**src/rtl/bht_update_ctrl.sv**
```systemverilog
// Branch history table controller: clear sweep after reset/flush, one lookup per cycle,
// and an update queue that drains one resolved branch per cycle into the table.
module bht_update_ctrl #(
   parameter int unsigned M      = 16,
   parameter int unsigned N      = 1,
   parameter int unsigned QDEPTH = 4
) (
   input  logic                       clk_i,
   input  logic                       rst_ni,
   input  logic                       flush_i,
   input  logic                       lookup_valid_i,
   input  logic [8:0]                 lookup_pc_i,
   output logic                       pred_valid_o,
   output logic                       pred_taken_o,
   input  logic                       upd_valid_i,
   input  logic [8:0]                 upd_pc_i,
   input  logic                       upd_taken_i,
   output logic                       upd_ready_o,
   output logic                       init_busy_o,
   output logic [$clog2(QDEPTH):0]    q_count_o
);

   localparam int unsigned IdxW  = $clog2(M);
   localparam int unsigned QPtrW = $clog2(QDEPTH);
   localparam int unsigned CntW  = QPtrW + 1;

   typedef enum logic [0:0] {StInit, StRun} state_e;

   state_e               state_q, state_d;
   logic [IdxW-1:0]      clr_idx_q, clr_idx_d;

   logic [N-1:0]         table_q [M];
   logic [IdxW-1:0]      q_idx_q [QDEPTH];
   logic                 q_tkn_q [QDEPTH];
   logic [QPtrW-1:0]     wr_ptr_q, wr_ptr_d;
   logic [QPtrW-1:0]     rd_ptr_q, rd_ptr_d;
   logic [CntW-1:0]      cnt_q, cnt_d;

   logic                 pred_valid_q, pred_taken_q, pred_taken_d;
   logic                 in_run, push, pop;
   logic [IdxW-1:0]      lk_idx, upd_idx, head_idx;
   logic                 head_tkn;
   logic [N-1:0]         head_cur, head_new, lk_val;
   logic                 unused_pc;

   assign lk_idx    = lookup_pc_i[IdxW-1:0];
   assign upd_idx   = upd_pc_i[IdxW-1:0];
   assign unused_pc = ^{lookup_pc_i, upd_pc_i};

   // FSM: state register
   always_ff @(posedge clk_i or negedge rst_ni) begin
      if (!rst_ni) begin
         state_q   <= StInit;
         clr_idx_q <= '0;
      end else begin
         state_q   <= state_d;
         clr_idx_q <= clr_idx_d;
      end
   end

   // FSM: next state
   always_comb begin
      state_d   = state_q;
      clr_idx_d = clr_idx_q;
      if (flush_i) begin
         state_d   = StInit;
         clr_idx_d = '0;
      end else begin
         unique case (state_q)
            StInit: begin
               clr_idx_d = clr_idx_q + 1'b1;
               if (clr_idx_q == IdxW'(M - 1)) state_d = StRun;
            end
            StRun:   state_d = StRun;
            default: state_d = StInit;
         endcase
      end
   end

   // FSM: outputs and queue handshake
   always_comb begin
      in_run      = (state_q == StRun);
      init_busy_o = (state_q == StInit);
      upd_ready_o = in_run && (cnt_q < CntW'(QDEPTH)) && !flush_i;
      push        = upd_valid_i && upd_ready_o;
      pop         = in_run && (cnt_q != '0) && !flush_i;
   end

   always_comb begin
      wr_ptr_d = wr_ptr_q;
      rd_ptr_d = rd_ptr_q;
      cnt_d    = cnt_q;
      if (flush_i) begin
         wr_ptr_d = '0;
         rd_ptr_d = '0;
         cnt_d    = '0;
      end else begin
         if (push) wr_ptr_d = wr_ptr_q + 1'b1;
         if (pop)  rd_ptr_d = rd_ptr_q + 1'b1;
         cnt_d = cnt_q + CntW'(push) - CntW'(pop);
      end
   end

   // Saturating counter update; with N=1 this degenerates to "store the outcome".
   always_comb begin
      head_idx = q_idx_q[rd_ptr_q];
      head_tkn = q_tkn_q[rd_ptr_q];
      head_cur = table_q[head_idx];
      if (head_tkn) begin
         head_new = (&head_cur) ? head_cur : head_cur + N'(1);
      end else begin
         head_new = (head_cur == '0) ? head_cur : head_cur - N'(1);
      end
   end

   // Forward a same-cycle write so the lookup sees the post-update counter.
   always_comb begin
      lk_val       = (pop && (head_idx == lk_idx)) ? head_new : table_q[lk_idx];
      pred_taken_d = lookup_valid_i && in_run && lk_val[N-1];
   end

   always_ff @(posedge clk_i or negedge rst_ni) begin
      if (!rst_ni) begin
         pred_valid_q <= 1'b0;
         pred_taken_q <= 1'b0;
         wr_ptr_q     <= '0;
         rd_ptr_q     <= '0;
         cnt_q        <= '0;
      end else begin
         pred_valid_q <= lookup_valid_i;
         pred_taken_q <= pred_taken_d;
         wr_ptr_q     <= wr_ptr_d;
         rd_ptr_q     <= rd_ptr_d;
         cnt_q        <= cnt_d;
      end
   end

   // Table and queue storage carry no reset; the INIT sweep defines table contents.
   always_ff @(posedge clk_i) begin
      if (init_busy_o) begin
         table_q[clr_idx_q] <= '0;
      end else if (pop) begin
         table_q[head_idx] <= head_new;
      end
   end

   always_ff @(posedge clk_i) begin
      if (push) begin
         q_idx_q[wr_ptr_q] <= upd_idx;
         q_tkn_q[wr_ptr_q] <= upd_taken_i;
      end
   end

   assign pred_valid_o = pred_valid_q;
   assign pred_taken_o = pred_taken_q;
   assign q_count_o    = cnt_q;

   a_cnt_bound: assert property (@(posedge clk_i) disable iff (!rst_ni)
      cnt_q <= CntW'(QDEPTH));
   a_no_push_in_init: assert property (@(posedge clk_i) disable iff (!rst_ni)
      init_busy_o |-> !push && !pop);

endmodule

```
**config.mk**
```make
export PLATFORM = asap7
export DESIGN_NAME = bht_update_ctrl
export DESIGN_NICKNAME = d
export VERILOG_FILES = /design/src/rtl/bht_update_ctrl.sv
export SDC_FILE = /design/constraint.sdc
export NUM_CORES = 1
export LEC_CHECK = 0
export BUFFER_PORTS_ARGS = -buffer_cell BUFx2_ASAP7_75t_R
export CORE_MARGIN = 1
export CORE_UTILIZATION = 43
export CORNER = TC
export CTS_BUF_LIST = BUFx2_ASAP7_75t_R BUFx4_ASAP7_75t_R BUFx8_ASAP7_75t_R
export DETAILED_ROUTE_END_ITERATION = 10
export SLEW_MARGIN = 25
export SYNTH_ARGS = -nofsm -noshare
export SYNTH_HDL_FRONTEND = slang
export SYNTH_SLANG_ARGS = --single-unit
```
**constraint.sdc**
```tcl
# times in ps, capacitances in fF
create_clock -name clk_i -period 730 [get_ports clk_i]
set_clock_uncertainty 15 [all_clocks]
set_input_delay 73 -clock clk_i [delete_from_list [all_inputs] [get_ports clk_i]]
set_output_delay 73 -clock clk_i [all_outputs]
set_load 1 [all_outputs]
```
# Word level (Yosys, flattened, before mapping)
# Memory sizes are Yosys's and may differ from the RTL's.
# Index checks and enable logic that the tools add are counted.
[classes]
addsub = 7
magnitude_cmp = 1
eq_ne = 3
n_mux = 23
bitwise_logic = 1
n_reduce_logical = 13
[op_table]
columns = ["cell", "n"]
rows = [
  ["1-bit two-way mux", 14],
  ["4-bit two-way mux", 3],
  ["1-bit logical AND", 8],
  ["2-bit two-way mux", 4],
  ["2-bit by 1-bit adder with 2-bit output (second input constant)", 2],
  ["4-bit by 1-bit adder with 4-bit output (second input constant)", 1],
  ["4-bit == test", 1],
  ["4-bit == test (second input constant)", 1],
  ["2-bit nonzero test", 2],
  ["3-bit by 1-bit adder with 3-bit output", 1],
  ["3-bit less-than comparator (second input constant)", 1],
  ["3-bit two-way mux", 1],
  ["3-bit nonzero test", 1],
  ["3-bit by 1-bit subtractor with 3-bit output", 1],
  ["2-bit inequality test (second input constant)", 1],
  ["1-bit one-hot mux with 2 select lines", 1],
  ["1-bit adder (second input constant)", 1],
  ["1-bit zero test", 1],
  ["1-bit NOT", 1],
  ["1-bit OR reduction", 1],
  ["1-bit subtractor (second input constant)", 1],
]
[totals]
ff_bits = 14
ram_bits = 36
inputBits = 24
elab_cells = 58
memories = 3
[mem_list]
columns = ["name", "words", "word_bits", "read_ports", "rd_ports_with_merged_regs", "wr", "line", "source"]
rows = [
  ["q_idx_q", 4, 4, 1, 0, 1, "33", "logic [IdxW-1:0] q_idx_q [QDEPTH];"],
  ["table_q", 16, 1, 2, 0, 1, "32", "logic [N-1:0] table_q [M];"],
  ["q_tkn_q", 4, 1, 1, 0, 1, "34", "logic q_tkn_q [QDEPTH];"],
]

# Longest topological paths before layout
# Gate-level depths: netlist of run 1.
[logic_depth]
word_depth = 8
depth_mapped = 9
mapped_depth_nobuf = 6

# Worst setup path after synthesis of run 1
# No wires, ideal clock.
[synth_path]
path_kind = "register -> register"
from = "register cnt_q[2], in the netlist q_count_o[2]"
to = "memory table_q[10]"
setup_time_ps = 20.6
arrival_time_ps = 269.8
setup_slack_ps = 424.6
path_stages_with_launch = 8
path_buffers = 1
synth_period_minus_slack_ps = 305.4
cell_sequence = "DFFASRHQNx1 > NAND3x2 > NAND2x2 > OA31x2 > OR3x1 > BUFx6f > OR3x1 > NAND2x1"
[synth_between]
elab_chain_len = 8
elab_cells_between_ends = 10
cone_classes = "mux: 6; reduce/logical: 4"
[synth_lines]
columns = ["element", "line", "source"]
rows = [
  ["from (decl)", "37", "logic [CntW-1:0] cnt_q, cnt_d;"],
  ["from (signal assigned)", "134", "cnt_q <= cnt_d;"],
  ["3-bit nonzero test *", "86", "pop = in_run && (cnt_q != '0) && !flush_i;"],
  ["1-bit logical AND * (2 in series)", "86", ""],
  ["1-bit two-way mux *", "142", "end else if (pop) begin"],
  ["1-bit two-way mux *", "140", "if (init_busy_o) begin"],
  ["1-bit two-way mux (not written as such) *", "143", "table_q[head_idx] <= head_new;"],
  ["1-bit OR reduction (no source line)", "-", ""],
  ["1-bit two-way mux (no source line) / 4-bit two-way mux (equally long branches)", "-", ""],
  ["to (decl)", "32", ""],
]
# Mark *: on every way between the ends. The rest lies on a longest branch, timed or not.

# Final worst setup path of run 1
[layout_path]
from = "register state_q, in the netlist in_run"
to = "memory q_tkn_q[1]"
[layout_between]
elab_chain_len = 5
[layout_lines]
columns = ["element", "line", "source"]
rows = [
  ["from (decl)", "29", "state_e state_q, state_d;"],
  ["from (signal assigned)", "53", "state_q <= StInit;"],
  ["from (signal assigned)", "56", "state_q <= state_d;"],
  ["1-bit logical AND (2 in series)", "84", "upd_ready_o = in_run && (cnt_q < CntW'(QDEPTH)) && !flush_i;"],
  ["1-bit logical AND", "85", "push = upd_valid_i && upd_ready_o;"],
  ["1-bit two-way mux", "148", "if (push) begin"],
  ["1-bit two-way mux (not written as such)", "150", "q_tkn_q[wr_ptr_q] <= upd_taken_i;"],
  ["to (decl)", "34", ""],
]
# No other way between the ends.

==> metrics.md, run 1 <==
| Metric | Value |
|---|---|
| Status | finished, final reports clean |
| Worst EP arrival | 416 ps |
| I/O pin cnt | 31 |
| Number of global-route vias before repair | 2490 |
| Post-route antenna net violation count | 0 |
| WP buf/inv | 1 |
| Worst slew pin tran | 143 ps |
| Max Cap Violations | 0 |
| Pint | 0.000102 W |
| Worst hold endpoint | in_run |
| Max Clock Freq | 2590 MHz |
| Post-DP HPWL | 529 um |
| Synth Instances | 323 |
| First-pass GRT wire length | 1150 um |
| Clock transition at path regs | 45 ps |
| Crit-path cells | NOR2x2 > AND3x1 > INVx1 > OR3x1 > NAND2x1 > OA21x2 |
| Mapped cell area | 42.4 um2 |
| CTS tree | built |
| Hold WS | 7.36 ps |
| Clock power frac | 0.269 |
| Routed WL | 694 um |
| Setup bufs post-CTS | 0 |
| Final worst setup slack | 344 ps |
| Number of DRC markers in iteration 0 | 83 |
| Row count | 36 |
| Routed WL per cell | 1.66 um |
| Comb power frac | 0.161 |
| Worst setup EP type | flop |
| VDD IR max | 0.957 mV |
| Final hold vios | 0 |
| CP Max Fanout | 14 |
| CTS Root Cell | BUFx2 |
| Crit Reg-Reg Startpoint | in_run |
| Share of layout cells above drive strength 1 | 0.282 |
| Starting Density | 0.441 |
| Reg2Reg Capture Point | q_tkn_q[1] |
| Slowest cell delay on critical path | 101 ps |
| Hold-fix buffers, CTS | 2 |
| Slowest stage cell, crit path | DFFASRHQNx1 |
| R2r setup slk | 344 ps |
| Top cell type's share of synthesized area | 0.248 |
| Yosys reg bits | 50 |
| Final setup vio count | 0 |
| Total grt overflow | 0 |
| Hold path depth | 2 |
| IO Port Bufs | 20 |
| Period minus WS final | 386 ps |
| Net Sw Power | 0.0000403 W |
| Synth area leaders | DFFHQNx1 25%, DFFASRHQNx1 13%, NAND2x1 7.0% |
| R2R cell count | 6 |
| Avg Synthesized Cell Area | 0.131 um2 |
| Relative max-transition margin | 0.553 |
| Gpl congestion | 0.543 |
| Hold_sp | flush_i |
| Largest net degree at the start of global routing | 19 |
| CTS max path bufs | 2 |
| Router iterations before antenna repair | 2 |
| Most frequent cells in the layout | 36 x DFFHQNx1, 35 x INVx1, 34 x NAND2x1 |
| Die ar. | 142 um2 |
| Final nets | 370 |
| Kind of critical path | flop to flop |
| # clock sinks | 50 |
| Cell variety after synth | 35 |
| Clock latency on the worst-skew pair | 57 ps |
| Max Slew Vio Count | 0 |
| Ant diodes | 0 |
| Post-route setup TNS | 0 ps |
| Yosys warnings | 1 |
| PwrDens | 3150 nW/um2 |
| Layout area overhead | 6.30% |
| Die boundary height | 11.9 um |
| Worst hold path type | input port to flop |
| Crit path max-delay family | simple AND/OR/NAND/NOR gates |
| Register share of total power | 0.569 |
| PostCTS Resize Cnt | 0 |
| Core Box Area | 96.1 um2 |
| Pleak | 37.7 nW |
| Unrepaired setup endpoints after global routing | no |
| Sw Ratio | 0.284 |
| Die width | 11.9 um |
| TritonCTS Buffers | 5 |
| Routed vias | 2715 |
| Final Util | 0.469 |
| Via density | 6.48 |
| Critical path startpoint category | flop |
| Pre-CTS setup slack | 353 ps |
| Total Routing Usage GR | 0.0630 |
| H-tree levels | 2 |
| CP required | 760 ps |
| Tcrit/Tclk final | 0.528 |
| Commonest non-fill, non-tap cell in the layout | DFFHQNx1 |
| DR DRC count | 0 |
| Largest area contributor in the netlist | DFFHQNx1 |
| Seq/Total Area, Yosys | 0.373 |
[layout make-up]
cell class                      instances  area, um2
Inverter                               36       1.59
Timing Repair Buffer                   22       1.60
Tie cell                               14      0.612
Sequential cell                        50       15.8
Fill cell                             523       51.0
Multi-Input combinational cell        217       22.7
Clock buffer                            7      0.612
Clock inverter                          1     0.0583
Tap cell                               72       2.10
[synthesized netlist by cell type (all sizes together)]
cell       instances
OR2                6
AO211              2
OR4                3
AOI211             3
AO21              25
NAND3              2
OA22               1
AO31               1
DFFASRHQN         14
INV               36
TIEHI              1
AND3              17
BUF               19
OA31               4
OA211             17
OR3               20
OA21              12
OAI21             10
XNOR2              5
AND4              10
AND2              12
NAND2             36
AOI21             11
NOR3               1
DFFHQN            36
NOR2              19
[worst max-delay path by stage]
| stage | end | depth (start not counted) | from | slack [ps] |
|---|---|---|---|---|
| 4_1_cts | q_tkn_q[1] | 6 | in_run | 346 |
| 5_1_grt | q_idx_q[1][1] | 6 | in_run | 327 |
| 3_3_place_gp | q_tkn_q[1] | 6 | in_run | 354 |
| 6_report | q_tkn_q[1] | 6 | in_run | 344 |
| 2_1_floorplan | table_q[10] | 7 | q_count_o[2] | 425 |
| 3_5_place_dp | q_idx_q[1][0] | 6 | in_run | 353 |
[per-stage QoR]
stage | instance area (um2) | total power (W) | instances
after global placement | 44.2 | 0.000107 | 409
final | 45.1 | 0.000142 | 419
after CTS | 45.1 | 0.000143 | 419
after floorplan | 43.0 | 0.000103 | 336
after detailed placement | 44.2 | 0.000107 | 409
after global routing | 45.1 | 0.000147 | 419
[power groups by stage]
stage                     combinational, W  sequential [W]  clock [W]
after floorplan                  0.0000193       0.0000838          0
after global placement           0.0000226       0.0000842          0
after detailed placement         0.0000228       0.0000842          0
after CTS                        0.0000230       0.0000809  0.0000393
after global routing             0.0000242       0.0000812  0.0000413
final                            0.0000229       0.0000809  0.0000383
[registers in the layout, indices dropped and copies added, names as in the netlist]
name	cells
q_tkn_q	4
q_idx_q	16
rd_ptr_q	2
wr_ptr_q	2
pred_valid_o	1
in_run	1
clr_idx_q	4
pred_taken_o	1
q_count_o	3
table_q	16
[logic make-up (layout without fill, tap and decap cells)]
| logic type | after synthesis | in the layout | synth area share |
|---|---|---|---|
| simple gates | 126 | 126 | 0.277 |
| other cells | 1 | 14 | 0.00103 |
| flops | 50 | 50 | 0.373 |
| buf+inv | 55 | 66 | 0.0912 |
| compound gates | 86 | 86 | 0.239 |
| xor+xnor | 5 | 5 | 0.0189 |
[metal layers]
metal / part of all wire / wire (um) / track usage
M2: 0.46 / 317 / 0.152
M3: 0.48 / 330 / 0.125
M4: 0.049 / 34 / 0.0161
M5: 0.017 / 12 / 0.0146
M6: 0 / 0 / 0
M7: 0 / 0 / 0
Note: power is estimated with default switching activity, not from simulation.
==> run 2, diff against run 1 <==
- ABC_AREA: not set -> 1
- clock period: 730 -> 405 ps (I/O delays scaled with it)
==> run 2 against run 1 <==
- combinational power up 90%
- count of clock-buffer cells in the layout up 1
- die area is 3.4% higher
- first-iteration DRC count is 58% lower
- flip-flop and latch count stayed put
- critical path type unchanged
- non-clock buffer count is 19 higher
- final cell count up 11%
- synthesized cell count is 4.6% higher
- global-route usage up 0.095 points
- largest cell class unchanged
- critical endpoint is now table_q[2]
- clock power grew 86%
==> metrics.md, run 2 <==
| Metric | Value |
|---|---|
| CP Max Fanout | 11 |
| Slowest stage cell, crit path | DFFASRHQNx1 |
| Synth Flop Type | DFFHQNx1 |
| Yosys reg bits | 50 |
| CP required | 435 ps |
| PwrDens | 5230 nW/um2 |
| Worst hold path type | input port to flop |
| Clock latency on the worst-skew pair | 59 ps |
| Number of DRC markers in iteration 0 | 35 |
| Die boundary height | 12.1 um |
| Slowest cell delay on critical path | 89 ps |
| Routed WL per cell | 1.58 um |
| Fill cells | 536 |
| Yosys warnings | 1 |
| TritonCTS Buffers | 5 |
| CTS tree | built |
| Core Box Area | 101 um2 |
| Routed vias | 2858 |
| Setup bufs post-CTS | 0 |
| Post-route setup TNS | 0 ps |
| Post-DP HPWL | 553 um |
| Critical Path Source | in_run |
| CTS max path bufs | 2 |
| R2R cell count | 10 |
| R2r setup slk | 32 ps |
| WP depth | 10 |
| Period minus WS final | 373 ps |
| Ant diodes | 0 |
| Critical path's most frequent cell | NAND2x2 |
| Post-route antenna net violation count | 0 |
| Hold_sp | upd_taken_i |
| Gpl congestion | 0.522 |
| Top post-synthesis cells by count | 43 x NAND2x1, 38 x NOR2x1, 36 x AO21x1, 36 x DFFHQNx1, 26 x INVx1 |
| Layout area overhead | 11.8% |
| Dpl cells | 438 |
| Synth area leaders | DFFHQNx1 24%, DFFASRHQNx1 12%, NAND2x1 8.5% |
| Register area | 15.8 um2 |
| Starting Density | 0.437 |
| Unrepaired setup endpoints after global routing | no |
| Seq/Total Area, Yosys | 0.358 |
| # clock sinks | 50 |
| Crit-path cells | INVx5 > NAND2x2 > AO21x2 > BUFx3 > NAND2x2 > OAI21x1 > INVx3 > NOR2x2 > AO21x1 > NAND2x1 |
| Crit path max-delay family | compound AO/OA/AOI/OAI gates |
| I/O pin cnt | 31 |
| Number of global-route vias before repair | 2662 |
| CTS Root Cell | BUFx2 |
| Synth Instances | 338 |
| Final worst setup slack | 31.6 ps |
| Reg2Reg Capture Point | table_q[2] |
| Final setup vio count | 0 |
| Status | finished, final reports clean |
| Clock transition at path regs | 45 ps |
| VDD IR max | 1.96 mV |
| Largest registers | q_idx_q (16), table_q (16) |
| Routed WL | 733 um |
| Die ar. | 147 um2 |
| Final nets | 412 |
| Commonest non-fill, non-tap cell in the layout | BUFx2 |
| Top cell type's share of synthesized area | 0.238 |
| Pre-CTS setup slack | 36.6 ps |
| Router iterations before antenna repair | 2 |
| Pleak | 42.1 nW |
| Avg Synthesized Cell Area | 0.130 um2 |
| WP buf/inv | 3 |
| First-pass GRT wire length | 1240 um |
| Share of layout cells above drive strength 1 | 0.285 |
| FFs w/ async S/R, synth | 0.280 |
| Die width | 12.1 um |
| DR DRC count | 0 |
| Total Routing Usage GR | 0.0640 |
| Worst hold endpoint | q_tkn_q[1] |
| IO Port Bufs | 20 |
| Crit Reg-Reg Startpoint | in_run |
| Mapped cell area | 44.1 um2 |
| Kind of critical path | flop to flop |
| Worst setup EP type | flop |
| H-tree levels | 2 |
| Largest area contributor in the netlist | DFFHQNx1 |
| Relative max-transition margin | 0.654 |
| Most frequent cells in the layout | 44 x BUFx2, 43 x NAND2x1, 38 x NOR2x1 |
| Cell variety after synth | 32 |
| Top-count cell post-synth | NAND2x1 |
| Row count | 37 |
| Final hold vios | 0 |
| Hold path depth | 3 |
| Largest net degree at the start of global routing | 17 |
| Worst EP arrival | 403 ps |
| Max Slew Vio Count | 0 |
| Worst slew pin tran | 111 ps |
| Total grt overflow | 0 |
| Via density | 6.17 |
| Max Clock Freq | 2680 MHz |
| Max Cap Violations | 0 |
| Area of the multi-input gates | 25.1 um2 |
| Tcrit/Tclk final | 0.922 |
| Critical path startpoint category | flop |
| Final non-filler cell total | 463 |
## run 2: changes by cell type in the layout (fill, tap and decap cells not counted), moves of 14 or more
cell	delta
BUFx2	+16
OAI21x1	+14
NOR2x1	+20
OR3x1	-18
OA211x2	-16
AO21x1	+14
## run 2: worst max path at each step
stage / slack [ps] / to
5_1_grt: 16 / table_q[7]
6_report: 32 / table_q[2]
3_5_place_dp: 37 / table_q[2]
3_3_place_gp: 40 / table_q[3]
4_1_cts: 30 / table_q[3]
2_1_floorplan: 74 / table_q[15]
## run 2: where the power goes
| group | internal (W) | switching (W) |
|---|---|---|
| logic | 0.0000183 | 0.0000252 |
| registers | 0.000139 | 0.00000464 |
| clock network | 0.0000257 | 0.0000454 |
| total | 0.000183 | 0.0000753 |
## run 2: what timing repair did
| action | in CTS | in global routing |
|---|---|---|
| setup endpoints to repair | 0 | 0 |
| hold buffers | 13 | 4 |
| resized for setup | 0 | 0 |
| endpoints found under the hold margin | 42 | 7 |
## run 2: stage by stage
step	area, um2	power [W]	hold slack [ps]	util
floorplan	44.7	0.000183	4.34	-
detailed placement	47.4	0.000190	33.0	0.470
global placement	47.4	0.000190	33.0	0.470
global route	49.3	0.000267	1.34	0.489
CTS	49.0	0.000260	0.0143	0.486
finish	49.3	0.000258	3.63	0.489
## run 2: final cells by class
| class | instances | share of cell area |
|---|---|---|
| clock buffers | 8 | 0.0139 |
| well taps | 74 | 0.0438 |
| multi-input cells | 239 | 0.509 |
| flip-flops and latches | 50 | 0.321 |
| inverters | 37 | 0.0385 |
| repair buffers | 41 | 0.0618 |
| tie cells | 14 | 0.0124 |
## run 2: worst min-delay path: stages
cell    delay, ps
BUFx2          15
BUFx2          21
AO21x1         21
## run 2: layer usage
metal / global-route usage / up-vias / part of all wire / routed length [um]
M1: - / 1180 / - / -
M2: 0.152 / 1570 / 0.44 / 324
M3: 0.124 / 94 / 0.48 / 351
M4: 0.0199 / 14 / 0.056 / 41
M5: 0.0175 / 0 / 0.020 / 15
M6: 0 / 0 / 0 / 0
M7: 0 / - / 0 / 0
## run 2: logic make-up after synthesis
kind of cell    count (synthesis)  share of synthesized area
xor+xnor                        1                    0.00364
flops                          50                      0.358
buf+inv                        48                     0.0717
compound gates                 98                      0.230
fa+ha+maj                       1                    0.00298
simple gates                  139                      0.333
other cells                     1                   0.000992
==> run 3, diff against run 2 <==
--- a/config.mk
+++ b/config.mk
@@ -9,5 +9,5 @@
 export BUFFER_PORTS_ARGS = -buffer_cell BUFx2_ASAP7_75t_R
 export CORE_MARGIN = 1
-export CORE_UTILIZATION = 43
+export CORE_UTILIZATION = 32
 export CORNER = TC
 export CTS_BUF_LIST = BUFx2_ASAP7_75t_R BUFx4_ASAP7_75t_R BUFx8_ASAP7_75t_R
--- a/constraint.sdc
+++ b/constraint.sdc
@@ -4,3 +4,3 @@
 set_input_delay 40.5 -clock clk_i [delete_from_list [all_inputs] [get_ports clk_i]]
 set_output_delay 40.5 -clock clk_i [all_outputs]
-set_load 1 [all_outputs]
+set_load 5 [all_outputs]
==> run 3 against run 2 <==
- global-route usage decreased by 1.3 points
- worst hold slack got worse by 0.76 ps
- setup slack lost 15 ps
- via count fell by 1.3%
- count of clock-buffer cells in the layout is 3 lower
- clock power up 10%
- total power increased by 3.0%
- highest routed layer unchanged
- register-to-register slack worse by 15 ps
- design area grew 0.56%
- non-clock buffer count shrank 2
==> metrics.md, run 3 (same netlist as run 2, synthesis figures left out) <==
| Metric | Value |
|---|---|
| Routed WL per cell | 1.57 um |
| Post-route antenna net violation count | 0 |
| First-pass GRT wire length | 1250 um |
| CTS tree | built |
| Tot Pwr | 0.000266 W |
| Final hold vios | 0 |
| CP Max Fanout | 16 |
| Max Slew Vio Count | 0 |
| Final Util | 0.366 |
| Status | finished, final reports clean |
| I/O pin cnt | 31 |
| H-tree levels | 2 |
| Crit path max-delay family | simple AND/OR/NAND/NOR gates |
| WP buf/inv | 3 |
| TritonCTS Buffers | 5 |
| Most frequent cells in the layout | 43 x NAND2x1, 38 x NOR2x1, 36 x AO21x1, 36 x BUFx2, 36 x DFFHQNx1 |
| Crit Reg-Reg Startpoint | in_run |
| Final nets | 410 |
| Max Cap Violations | 0 |
| Final setup vio count | 0 |
| Worst hold path type | input port to flop |
| WP depth | 8 |
| Clock transition at path regs | 31 ps |
| Post-route setup TNS | 0 ps |
| R2r setup slk | 17 ps |
| Commonest non-fill, non-tap cell in the layout | NAND2x1 |
| DR DRC count | 0 |
| CTS Root Cell | BUFx4 |
| Hold_sp | upd_pc_i[0] |
| Tcrit/Tclk final | 0.959 |
| CP required | 439 ps |
| # clock sinks | 50 |
| PostCTS Resize Cnt | 0 |
| Kind of critical path | flop to flop |
| Routed WL | 741 um |
| Pleak | 42.0 nW |
| Number of global-route vias before repair | 2710 |
| Router iterations before antenna repair | 2 |
| Slowest stage cell, crit path | DFFASRHQNx1 |
| Core Box Area | 135 um2 |
| Unrepaired setup endpoints after global routing | no |
| Worst setup EP type | flop |
| Post-DP HPWL | 572 um |
| VDD IR max | 1.76 mV |
| Relative max-transition margin | 0.656 |
| Layout area overhead | 12.4% |
| Total grt overflow | 0 |
| Period minus WS final | 388 ps |
| PwrDens | 5360 nW/um2 |
| Die boundary height | 13.7 um |
| Die width | 13.7 um |
| Crit-path cells | INVx5 > NAND2x2 > AO21x2 > INVx1 > BUFx3 > AND2x2 > NOR3x1 > NOR2x2 |
| Worst slew pin tran | 110 ps |
| Via density | 5.96 |
| Worst EP arrival | 422 ps |
| Ant diodes | 0 |
| Largest registers | q_idx_q (16), table_q (16) |
| CTS max path bufs | 2 |
| Clock latency on the worst-skew pair | 61 ps |
| Critical path startpoint category | flop |
| Worst setup path endpoint | table_q[15] |
| Share of layout cells above drive strength 1 | 0.282 |
| Gpl congestion | 0.510 |
| Largest net degree at the start of global routing | 20 |
| Die ar. | 189 um2 |
| Number of DRC markers in iteration 0 | 64 |
| Row count | 43 |
| Reg2Reg Capture Point | table_q[15] |
| Total Routing Usage GR | 0.0512 |
| R2R cell count | 8 |
| Slowest cell delay on critical path | 84 ps |
| Max Clock Freq | 2580 MHz |
| Fill cells | 686 |
| Starting Density | 0.326 |
| IO Port Bufs | 20 |
| Critical Path Source | in_run |
| Routed vias | 2821 |
==> run 3: cell count changes in the layout (fill, tap and decap cells not counted) <==
cell / delta
BUFx2: -8
BUFx4: +5
BUFx3: -1
BUFx8: -1
INVx2: +1
INVx4: +1
INVx6: +1
==> run 3: per-layer routing <==
metal,up-vias,global-route usage,wire length [um]
M7,-,0,0
M6,0,0,0
M5,0,0.0193,22
M4,17,0.0166,39
M3,77,0.101,369
M2,1551,0.113,309
M1,1176,-,-
==> run 3: worst min-delay path by stage <==
stage	end	slack (ps)	cells after the start
final	q_idx_q[3][0]	3	3
after global routing	q_idx_q[1][0]	-0.02	3
after CTS	q_idx_q[1][2]	0.09	3
after detailed placement	pred_valid_o	34	1
after global placement	wr_ptr_q[1]	34	1
after floorplan	clr_idx_q[0]	4	0
==> run 3: area by class of cell <==
class                           instances  area (um2)  share of cell area
Tie cell                               14       0.612              0.0124
Tap cell                               86        2.51              0.0506
Clock inverter                          3       0.262             0.00529
Multi-Input combinational cell        239        25.1               0.506
Clock buffer                            5       0.510              0.0103
Inverter                               37        1.90              0.0382
Sequential cell                        50        15.8               0.319
Timing Repair Buffer                   39        2.89              0.0582
==> run 3: worst min-delay path, stage by stage <==
cell	delay [ps]
BUFx2	15
BUFx2	20
AO21x1	21
==> run 3: per-stage QoR <==
step	hold WS, ps	cells	setup WS (ps)	area [um2]
2_1_floorplan	4.34	351	52.8	44.7
3_3_place_gp	33.9	449	25.2	47.6
3_5_place_dp	34.0	449	19.0	47.6
4_1_cts	0.0918	471	17.1	49.4
5_1_grt	-0.0174	473	2.07	49.6
6_report	2.86	473	16.8	49.6
==> run 3: timing repair <==
action                                 4_1_cts  5_1_grt
hold buffers                                14        2
endpoints found under the hold margin       42        2
setup endpoints to repair                    0        0
setup buffers                                0        0
==> run 3: power breakdown <==
group	total, W	switching [W]	internal [W]
logic	0.0000434	0.0000252	0.0000182
registers	0.000144	0.00000472	0.000139
clock network	0.0000785	0.0000523	0.0000262
